<file path="src/rtl/serial_encoder.sv">
// -----------------------------------------------------------------------------
// serial_encoder
//
// Sequential N-to-log2(N) encoder. A multi-hot request vector is accepted over
// a valid/ready handshake. The binary index of every set bit is then emitted,
// one index per output beat, in a fixed priority order. Both sides support full
// backpressure.
//
// Optional build macro:
//   ENC_MSB_FIRST_EN - when defined, the highest-numbered set bit is emitted
//                      first, so indices within a burst are strictly
//                      decreasing. When undefined (the default), bit 0 has the
//                      highest priority and indices are strictly increasing.
//
// Parameters:
//   N          input vector width (power of two, N >= 2)
//
// Ports:
//   clk        rising-edge clock
//   rst_n      asynchronous active-low reset
//   in_valid   in_vec is valid
//   in_ready   encoder can accept a vector (high only while idle)
//   in_vec     request vector; bit i set means index i is to be emitted
//   out_valid  out_idx / out_last are valid
//   out_ready  consumer accepts the current beat
//   out_idx    binary index of the currently selected set bit
//   out_last   current beat is the final one for this vector
//   err_zero   one-cycle pulse: an all-zero vector was accepted and dropped
// -----------------------------------------------------------------------------
module serial_encoder #(
  parameter int N = 4
) (
  input  logic                 clk,
  input  logic                 rst_n,
  input  logic                 in_valid,
  output logic                 in_ready,
  input  logic [N-1:0]         in_vec,
  output logic                 out_valid,
  input  logic                 out_ready,
  output logic [$clog2(N)-1:0] out_idx,
  output logic                 out_last,
  output logic                 err_zero
);

  localparam int IW = $clog2(N);

  typedef enum logic {
    IDLE = 1'b0,
    EMIT = 1'b1
  } state_t;

  state_t          state_q;
  state_t          state_d;
  logic [N-1:0]    pending_q;
  logic [N-1:0]    pending_d;
  logic            out_valid_d;
  logic [IW-1:0]   out_idx_d;
  logic            out_last_d;
  logic            err_zero_d;
  logic [N-1:0]    beat_mask;

  // Select the bit of a pending vector that goes out next. The loop runs
  // towards the highest-priority bit, so the last hit found is the winner.
  function automatic logic [IW-1:0] pick_index(input logic [N-1:0] vec);
    logic [IW-1:0] idx;
    idx = '0;
`ifdef ENC_MSB_FIRST_EN
    for (int i = 0; i < N; i++) begin
      if (vec[i]) idx = IW'(i);
    end
`else
    for (int i = N - 1; i >= 0; i--) begin
      if (vec[i]) idx = IW'(i);
    end
`endif
    return idx;
  endfunction

  // True when exactly one bit is set. Clearing the lowest set bit of a
  // one-hot vector leaves zero.
  function automatic logic is_single(input logic [N-1:0] vec);
    return (vec != '0) && ((vec & (vec - N'(1))) == '0);
  endfunction

  // The index on out_idx always names the bit that the current beat retires.
  // Decoding it back to a mask therefore gives the bit to clear on handshake.
  assign beat_mask = N'(1) << out_idx;

  // The handshake depends only on the state register, so in_ready stays high
  // throughout reset.
  assign in_ready = (state_q == IDLE);

  // Next-state logic. The output registers are derived from the next pending
  // vector, so each new beat is visible in the cycle right after the edge
  // that produced it. This holds for the first beat after accept and for every
  // following beat of a burst.
  always_comb begin
    state_d     = state_q;
    pending_d   = pending_q;
    err_zero_d  = 1'b0;

    unique case (state_q)
      IDLE: begin
        if (in_valid) begin
          if (in_vec != '0) begin
            pending_d = in_vec;
            state_d   = EMIT;
          end else begin
            err_zero_d = 1'b1;
          end
        end
      end
      EMIT: begin
        if (out_ready) begin
          pending_d = pending_q & ~beat_mask;
          if (out_last) begin
            state_d = IDLE;
          end
        end
      end
      default: begin
        state_d   = IDLE;
        pending_d = '0;
      end
    endcase

    out_valid_d = (state_d == EMIT);
    out_idx_d   = out_valid_d ? pick_index(pending_d) : '0;
    out_last_d  = out_valid_d && is_single(pending_d);
  end

  // State, pending vector and all registered outputs. An asynchronous reset
  // discards any burst in progress.
  always_ff @(posedge clk or negedge rst_n) begin
    if (!rst_n) begin
      state_q   <= IDLE;
      pending_q <= '0;
      out_valid <= 1'b0;
      out_idx   <= '0;
      out_last  <= 1'b0;
      err_zero  <= 1'b0;
    end else begin
      state_q   <= state_d;
      pending_q <= pending_d;
      out_valid <= out_valid_d;
      out_idx   <= out_idx_d;
      out_last  <= out_last_d;
      err_zero  <= err_zero_d;
    end
  end

endmodule
</file>
<file path="config.mk">
export PLATFORM = ihp-sg13g2
export DESIGN_NAME = serial_encoder
export DESIGN_NICKNAME = d
export VERILOG_FILES = /design/src/rtl/serial_encoder.sv
export SDC_FILE = /design/constraint.sdc
export NUM_CORES = 1
export LEC_CHECK = 0
export BUFFER_PORTS_ARGS = -buffer_cell sg13g2_buf_1
export CAP_MARGIN = 25
export CORE_AREA = 18 18 81 84
export CTS_CLUSTER_DIAMETER = 50
export CTS_CLUSTER_SIZE = 5
export DETAILED_ROUTE_END_ITERATION = 10
export DIE_AREA = 0 0 99 102
export SLEW_MARGIN = 0
export SYNTH_ARGS = -nofsm -noshare
export SYNTH_HDL_FRONTEND = slang
export SYNTH_SLANG_ARGS = --single-unit
</file>
<file path="constraint.sdc">
create_clock -name clk -period 0.9 [get_ports clk]
set_input_delay 0.045 -clock clk [delete_from_list [all_inputs] [get_ports clk]]
set_output_delay 0.045 -clock clk [all_outputs]
set_load 0.02 [all_outputs]
</file>
<file path="ihp-sg13g2_excerpts/config.mk">
# From ihp-sg13g2/config.mk (excerpt)
# The design's config.mk overrides what is set with ?=.
export DONT_USE_CELLS += \
sg13g2_lgcp_1 \
sg13g2_sighold \
sg13g2_slgcp_1 \
sg13g2_dfrbp_2
export CORE_MARGIN ?= 17.5
export PLACE_DENSITY ?= 0.65
export MIN_ROUTING_LAYER    ?= Metal2
export MAX_ROUTING_LAYER    ?= Metal5
</file>
<file path="ihp-sg13g2_excerpts/tech.lef">
# From ihp-sg13g2/lef/sg13g2_tech.lef (excerpt)
LAYER Metal2
  TYPE ROUTING ;
  DIRECTION VERTICAL ;
  PITCH 0.48 ;
  WIDTH 0.20 ;
END Metal2
LAYER Metal3
  TYPE ROUTING ;
  DIRECTION HORIZONTAL ;
  PITCH 0.42 ;
  WIDTH 0.20 ;
END Metal3
LAYER Metal4
  TYPE ROUTING ;
  DIRECTION VERTICAL ;
  PITCH 0.48 ;
  WIDTH 0.20 ;
END Metal4
LAYER Metal5
  TYPE ROUTING ;
  DIRECTION HORIZONTAL ;
  PITCH 0.42 ;
  WIDTH 0.20 ;
END Metal5
# From ihp-sg13g2/lef/sg13g2_stdcell.lef (excerpt)
SITE CoreSite
  CLASS CORE ;
  SIZE 0.48 BY 3.78 ;
END CoreSite
</file>
<file path="ihp-sg13g2_excerpts/setRC.tcl">
# From ihp-sg13g2/setRC.tcl (excerpt)
# Resistance in kohm and capacitance in pF, per um of wire. Final timing uses extracted values instead.
set_layer_rc -layer Metal2 -resistance 2.53519E-03 -capacitance 1.69121E-04
set_layer_rc -layer Metal3 -resistance 1.54329E-03 -capacitance 1.82832E-04
set_layer_rc -layer Metal4 -resistance 6.31424E-04 -capacitance 1.66454E-04
set_layer_rc -layer Metal5 -resistance 6.84051E-04 -capacitance 8.57431E-05
set_wire_rc -signal -resistance 2.07259E-03 -capacitance 1.73072E-04
set_wire_rc -clock -resistance 2.48603E-03 -capacitance 1.44812E-04
</file>
<file path="ihp-sg13g2_excerpts/cells.lib">
/* Excerpt of the cell library that the flow read, with its values unchanged. Cells: for some kinds
   of gate, the type with the most instances after synthesis. Some cells of the worst setup path
   after synthesis are included. Some of that path's arcs have their delay table, in full. The other
   tables are samples, cut to their first index points. Everything else is left out. */
/* ihp-sg13g2/lib/sg13g2_stdcell_typ_1p20V_25C.lib */
library (sg13g2_stdcell_typ_1p20V_25C) {
  delay_model : table_lookup;
  capacitive_load_unit (1,pf);
  leakage_power_unit : "1pW";
  time_unit : "1ns";
  voltage_unit : "1V";
  input_threshold_pct_fall : 50;
  input_threshold_pct_rise : 50;
  nom_temperature : 25;
  nom_voltage : 1.2;
  output_threshold_pct_fall : 50;
  output_threshold_pct_rise : 50;
  slew_lower_threshold_pct_fall : 20;
  slew_lower_threshold_pct_rise : 20;
  slew_upper_threshold_pct_fall : 80;
  slew_upper_threshold_pct_rise : 80;
  operating_conditions (sg13g2_stdcell_typ_1p20V_25C) {
    process : 1;
    temperature : 25;
    voltage : 1.2;
  }
  lu_table_template (TIMING_DELAY_7x7ds1) {
    variable_1 : input_net_transition;
    variable_2 : total_output_net_capacitance;
  }
  power_lut_template (passive_POWER_7x1ds1) {
    variable_1 : input_transition_time;
  }
  cell (sg13g2_a21oi_1) {
    area : 9.072;
    cell_leakage_power : 114.477;
    pin (Y) {
      direction : "output";
      function : "!((A1*A2)+B1)";
    }
    pin (A1) {
      direction : "input";
      capacitance : 0.00301392;
    }
    pin (A2) {
      direction : "input";
      capacitance : 0.00304949;
    }
    pin (B1) {
      direction : "input";
      capacitance : 0.00287829;
    }
  }
  cell (sg13g2_dfrbpq_1) {
    area : 48.9888;
    cell_leakage_power : 510.516;
    pin (Q) {
      direction : "output";
      function : "IQ";
      timing () {
        related_pin : "CLK";
        timing_sense : non_unate;
        timing_type : rising_edge;
        cell_rise (TIMING_DELAY_7x7ds1) {
          index_1 ("0.0186, 0.0966, 0.174, 0.3294, 0.6408, 1.263, 2.5074");
          index_2 ("0.001, 0.0234, 0.039, 0.0648, 0.108, 0.18, 0.3");
          values ( \
            "0.156312, 0.221556, 0.264872, 0.336742, 0.456284, 0.655461, 0.98727", \
            "0.193883, 0.259702, 0.303134, 0.374646, 0.494267, 0.693571, 1.02603", \
            "0.219552, 0.28525, 0.328671, 0.400172, 0.519756, 0.718981, 1.05283", \
            "0.258003, 0.323679, 0.367198, 0.438686, 0.558207, 0.75734, 1.0894", \
            "0.313349, 0.378983, 0.422406, 0.494019, 0.613563, 0.812697, 1.14462", \
            "0.389671, 0.455303, 0.498808, 0.570266, 0.689911, 0.889149, 1.22102", \
            "0.492522, 0.55849, 0.601935, 0.673454, 0.793027, 0.992345, 1.32417" \
          );
        }
      }
    }
    pin (CLK) {
      direction : "input";
      capacitance : 0.00276968;
      internal_power () {
        rise_power (passive_POWER_7x1ds1) {
          index_1 ("0.0186, 0.0966, 0.174");
          values ( \
            "0.0110468, 0.0106605, 0.0106869" \
          );
        }
      }
    }
    pin (D) {
      direction : "input";
      capacitance : 0.00141962;
    }
    pin (RESET_B) {
      direction : "input";
      capacitance : 0.00508666;
    }
    ff (IQ,IQN) {
      clear : "RESET_B'";
      clocked_on : "CLK";
      next_state : "D";
    }
  }
  cell (sg13g2_inv_1) {
    area : 5.4432;
    cell_leakage_power : 63.0032;
    pin (Y) {
      direction : "output";
      function : "!(A)";
    }
    pin (A) {
      direction : "input";
      capacitance : 0.00286745;
    }
  }
  cell (sg13g2_nand3_1) {
    area : 9.072;
    pin (Y) {
      direction : "output";
      function : "!(A*B*C)";
      timing () {
        related_pin : "A";
        timing_sense : negative_unate;
        timing_type : combinational;
        cell_rise (TIMING_DELAY_7x7ds1) {
          index_1 ("0.0186, 0.0966, 0.174, 0.3294, 0.6408, 1.263, 2.5074");
          index_2 ("0.001, 0.0234, 0.039, 0.0648, 0.108, 0.18, 0.3");
          values ( \
            "0.0256186, 0.0893872, 0.132626, 0.204086, 0.323584, 0.523091, 0.854981", \
            "0.0492942, 0.132368, 0.176997, 0.248766, 0.368561, 0.568178, 0.900278", \
            "0.0610425, 0.166523, 0.216295, 0.290763, 0.410918, 0.610094, 0.942383", \
            "0.0764684, 0.219743, 0.282208, 0.3685, 0.496372, 0.6983, 1.03041", \
            "0.093772, 0.296743, 0.380926, 0.493789, 0.64748, 0.868578, 1.20932", \
            "0.109851, 0.394886, 0.516224, 0.669968, 0.874703, 1.14801, 1.53438", \
            "0.116703, 0.512206, 0.685813, 0.909425, 1.19502, 1.56868, 2.06045" \
          );
        }
      }
    }
    pin (A) {
      direction : "input";
      capacitance : 0.00287977;
    }
    pin (B) {
      direction : "input";
      capacitance : 0.00300949;
    }
    pin (C) {
      direction : "input";
      capacitance : 0.00297917;
    }
  }
  cell (sg13g2_nand3b_1) {
    area : 12.7008;
    cell_leakage_power : 134.524;
    pin (Y) {
      direction : "output";
      function : "!(!A_N*B*C)";
    }
    pin (A_N) {
      direction : "input";
      capacitance : 0.00222256;
    }
    pin (B) {
      direction : "input";
      capacitance : 0.00297309;
    }
    pin (C) {
      direction : "input";
      capacitance : 0.00298984;
    }
  }
  cell (sg13g2_nor2_1) {
    area : 7.2576;
    cell_leakage_power : 82.9235;
    pin (Y) {
      direction : "output";
      function : "!(A+B)";
    }
    pin (A) {
      direction : "input";
      capacitance : 0.00304068;
    }
    pin (B) {
      direction : "input";
      capacitance : 0.00291906;
    }
  }
}
</file>
======== Word level (Yosys, flattened, before mapping) ========
Index checks and enable logic that the tools add are counted.
Widths: inputs -> output; s select.
operators by class
  add/subtract/negate cells ............... 1
  multiply operators ...................... 0
  divide/modulo/power cells ............... 0
  magnitude comparators ................... 0
  equality and inequality tests ........... 0
  shifts and indexed selects .............. 1
  muxes and demuxes ....................... 17
  bitwise logic cells ..................... 4
  reductions and logical operators ........ 5
operator list
  operator             number
  $mux 4               3
  $mux 2               5
  $and 4x4->4          2
  $pmux 4 s2           1
  $reduce_bool 4->1    2
  $mux 1               7
  $logic_not 4->1      1
  $not 4->4            1
  $shl 1x2->4 const A  1
  $sub 4x1->4 const B  1
  $logic_and 1x1->1    2
  $pmux 1 s2           1
  $not 1->1            1
word-level totals
  register bits after elaboration ......... 9
  latch bits .............................. 0
  memory bits (writable) .................. 0
  memory bits (read-only) ................. 0
  input port bits ......................... 8
  output and inout bits ................... 6
  word-level logic and storage cells ...... 33
  memories kept ........................... 0

======== Logic depth before layout (Yosys ltp) ========
  depth after elaboration ................. 10
  gate-level depth with buffers ........... 7
  depth with buffers taken out ............ 6

======== Worst setup path before layout ========
No wires, ideal clock.
  path type ............................... register to register
  start ................................... register state_q
  end ..................................... register out_last
  setup time .............................. 0.126 ns
  arrival ................................. 0.948 ns
  required time ........................... 0.774 ns
  setup slack ............................. -0.174 ns
  cell stages (with the launch flop) ...... 7
  path buffers ............................ 0
  period minus slack after synthesis ...... 1.074 ns
  cell sequence ........................... dfrbpq_1 inv_1 nand3_1 nand3b_1 xor2_1 nand3b_1 a21oi_1
between the ends
  cells in the longest elaborated chain, start to end .. 7
  elaborated cells on any way between the ends .. 9
  those cells by class .................... add/sub: 1; mux: 2; bitwise: 2; reduce/logical: 4
RTL lines
  what                    RTL line  RTL
  start, declared         52        state_t state_q;
  start signal, assigned  143       state_q <= state_d;
  $not 1->1 *             -
  via in_ready            36        output logic in_ready,
  $pmux 4 s2 *            102       unique case (state_q)
  via pending_d[1]        55        logic [N-1:0] pending_d;
  $sub 4x1->4             82        return (vec != '0) && ((vec & (vec - N'(1))) == '0);
  $and 4x4->4             82
  $logic_not 4->1         82
  $logic_and 1x1->1 *     82
  $logic_and 1x1->1 *     129       out_last_d = out_valid_d && is_single(pending_d);
  via out_last_d          58        logic out_last_d;
  end signal, assigned    147       out_last <= out_last_d;
  end, declared           41        output logic out_last,
The timed path passes the listed nets; every way through them passes the cells marked *.

======== Worst setup path in the final report ========
  start ................................... register state_q
  end ..................................... register out_last
between the ends
  cells in the longest elaborated chain, start to end .. 7
  elaborated cells on any way between the ends .. 9
  those cells by class .................... add/sub: 1; mux: 2; bitwise: 2; reduce/logical: 4
RTL lines
  what                 RTL line
  $not 1->1            -
  $pmux 4 s2 *         102
  via pending_d[3]     55
  $sub 4x1->4          82
  $and 4x4->4          82
  $logic_not 4->1      82
  $logic_and 1x1->1 *  82
  $logic_and 1x1->1 *  129
  via out_last_d       58
Marked as above.

======== The excerpt's cells in the synthesized netlist ========
instances and area
  library cell      number  area of all instances (um2)
  dfrbpq_1          9       440.9
  a21oi_1           7       63.5
  nor2_1            6       43.5
  nand3b_1          5       63.5
  nand3_1           5       45.4
  inv_1             4       21.8
  other types (11)  18      181.4
  total             54      860.0

======== Cell delays on the worst setup path before layout ========
No wires, ideal clock.
launch
  path type ............................... register to register
  clock arrival at the launching flip-flop .. 0.0000 ns
arcs
  library cell  pins      transitions   input slew (ns)  load capacitance (pF)  arc delay (ns)  arrival at the output (ns)
  dfrbpq_1      CLK to Q  rise to rise  0.0000           0.0453                 0.2734          0.2734
  inv_1         A to Y    rise to fall  0.1909           0.0285                 0.1725          0.4458
  nand3_1       A to Y    fall to rise  0.1264           0.0031                 0.0624          0.5083
  nand3b_1      C to Y    rise to fall  0.0482           0.0160                 0.1625          0.6708
  xor2_1        A to X    fall to rise  0.1576           0.0031                 0.1148          0.7855
  nand3b_1      C to Y    rise to fall  0.0656           0.0030                 0.0878          0.8733
  a21oi_1       A2 to Y   fall to rise  0.0672           0.0014                 0.0750          0.9482
end of the path
  arrival ................................. 0.9482 ns
  required time ........................... 0.7740 ns
  setup slack ............................. -0.1742 ns

==> impl_metrics.ini <==
[layout]
seqCellArea_um2 = 446
synthToLayoutAreaGrowth_pct = 42.2
post_route_cells_drive_above_1_share_pct = 21.9
multi_input_comb_area_um2 = 421
diodes = 0
mostFrequentLayoutCell = sg13g2_buf_1
finish.cell_count_without_fillers = 96
finish.net_count = 105
fillers = 292
layout.cell_area.non_filler_um2 = 1220
highest_count_cells_in_the_layout_ignoring_fill_and_taps = 33 x sg13g2_buf_1, 8 x sg13g2_buf_2, 6 x sg13g2_dfrbpq_1

[power_and_ir_drop]
intPower_mw = 1.21
clkPwrFrac_pct = 8.5
switching_power_mw = 0.570
switching_share_pct = 32.0
comb_pwr_share_pct = 44.8
cellPowerDensity_nw_per_um2 = 1460
cellLeakagePower_nw = 175
ir_worst_vdd_uv = 5600
seqPwrFrac_pct = 46.7

[global_routing]
grt_pass1_vias = 586
grt_pass1_wl_um = 3290
maximum_number_of_pins_on_one_net_before_global_route_repair = 9
grt_util_all_layers_pct = 2.90
antenna_found_initial = 0
globalRouteOverflowTotal = 0

[placed_design]
routability_congestion_estimate_from_global_placement = 0.436
dp_worst_setup_slack_ns = -0.149
place.detailed.hpwl_um = 1550
placed_cells = 87
placed_cell_area_um2 = 1100
port_buffers = 13

[timing]
worst_max_slew_pin_slew_ns = 0.191
final-setup-viol-count = 3
final_hold_viol_count = 0
fin_worst_skew_ns = 0.000312
rsz0062_at_grt = yes
slew_violations = 0
period_minus_slack_ns = 0.983
layout_setup_ws_ns = -0.0829
final_min_period_over_clock_period_pct = 109
number_of_max_fanout_violations_in_the_final_report = 0
fmaxAchievable_mhz = 1020
timing.max_slew.rel_slack_pct = 92.4

[floorplan]
floorplan.die.height_um = 102
ios = 14
initial_core_util_pct = 21.4
placeableCoreArea_um2 = 4010
tap_cells = 0
placement_rows = 17
fp.dieArea_um2 = 10100
die_width_um = 99

[clock_network]
worst_skew_pair.late_latency_ns = 0.15
clock_tree.htree_level_count = 1
ctsRootBufferMaster = sg13g2_buf_2
clock-sinks = 9
ctsLongestPathBuffers = 2
clkTransAtPathRegs_ns = 0.05
tritoncts_buffer_count = 3
cts_hold_repair.buffers = 0
cts_tree = done

[worst_setup_path]
critPathArrivalTime_ns = 1.01
cell_chain_of_the_critical_path = nand2b_1 -> a21oi_1 -> nand3b_1 -> xor2_1 -> nand3b_1 -> a21oi_1
worstRegToRegCells = 6
cp-start-kind = register
critical-path-max-stage-delay_ns = 0.24
ff2ff_setup_slack_ns = -0.08
critPathCaptureType = register
critical_path_class = reg2reg
timing.rr.end = out_last
critPathSlowestCell = sg13g2_dfrbpq_2
crit_path_max_fanout = 8
path_buf_inv = 0
cp_top_family = simple AND/OR/NAND/NOR gates
r2r-start = state_q
crit_required_ns = 0.93

[job]
cap_viol_max_count = 0

[yosys]
post_synth.cell_area_avg_um2 = 15.9
sequential_area_share_after_synthesis_pct = 51.3
synth.distinct_cells = 17
synth-warning-count = 1
syn-num-nets = 62
synth-seq-cells = 9
syn-cell-area_um2 = 860
post_synthesis_cells = 54

[routing]
wl_per_cell_um = 19.9
vias_per_cell = 5.29
drt_drc_violations_left = 0
drtPass1Iterations = 4
detail_route.wirelength_um = 1910
total_via_count_in_the_routed_design = 508
initialDrtViolationCount = 18
antenna_violating_nets_post_route = 0

[min_path]
min_path_type = in2async

[run_status]
failing_checks = negative setup slack
outcome = complete, but fails checks
-- per-layer routing --
| layer | global-route usage, % | wire [µm] |
|---|---|---|
| Metal5 | 0 | 0 |
| Metal2 | 8.51 | 1190 |
| Metal3 | 3.60 | 700 |
| Metal4 | 0 | 18 |
-- metrics by stage --
stage	setup TNS (ns)	utilization, %	total power, mW	hold slack, ns
6_report	-0.193	30.5	1.78	0.210
5_1_grt	-0.449	30.5	1.91	0.210
4_1_cts	-0.186	30.0	1.75	0.194
3_5_place_dp	-0.375	27.6	1.50	0.308
3_3_place_gp	-0.302	27.6	1.47	0.308
2_1_floorplan	-0.0265	-	1.22	0.142
-- synth_stat cells, drive strengths merged --
library cell | instances | area [µm²]
dfrbpq | 9 | 441
o21ai | 1 | 9.07
buf | 1 | 14.5
a22oi | 2 | 21.7
a21o | 1 | 12.7
inv | 4 | 21.8
nand3 | 5 | 45.4
nand2 | 3 | 21.8
xor2 | 1 | 14.5
nor3 | 1 | 9.07
nor2 | 6 | 43.5
nand2b | 3 | 27.2
a21oi | 7 | 63.5
and2 | 1 | 9.07
nor2b | 3 | 27.2
nand3b | 5 | 63.5
or4 | 1 | 14.5
-- cell families after synthesis --
group	share of synthesized area, %
flip-flops	51.3
buffers and inverters	4.22
XOR/XNOR	1.69
AND/OR/NAND/NOR	30.4
AO/OA/AOI/OAI	12.4
-- registers in the layout, indices dropped and copies added (netlist names) --
signal,count
pending_q,4
out_idx,2
err_zero,1
out_last,1
state_q,1
-- worst max-delay path by stage --
stage,from,to,depth (start not counted)
after floorplan,state_q,out_last,6
after global placement,in_vec[0],out_last,7
after detailed placement,in_vec[0],out_idx[1],9
after CTS,state_q,out_idx[1],6
after global routing,state_q,out_last,7
final,state_q,out_last,6
-- cell type report --
| type | count | area share [%] |
|---|---|---|
| clock inverters | 1 | 0.445 |
| repair buffers | 39 | 24.5 |
| flip-flops and latches | 9 | 36.5 |
| inverters | 4 | 1.93 |
| multi-input cells | 40 | 34.4 |
| clock buffers | 3 | 2.23 |
-- power groups by stage --
stage / registers, mW / logic [mW] / clock network, mW
2_1_floorplan: 0.876 / 0.347 / 0
3_3_place_gp: 0.840 / 0.629 / 0
3_5_place_dp: 0.844 / 0.653 / 0
4_1_cts: 0.835 / 0.764 / 0.156
5_1_grt: 0.846 / 0.892 / 0.175
6_report: 0.834 / 0.800 / 0.151
-- timing repair --
action,CTS,global route
resized for setup,5,6
setup buffers,5,1
hold endpoints to repair,0,0
setup endpoints to repair,3,6
pin swaps,2,2
Note: power is estimated with default switching activity, not from simulation.
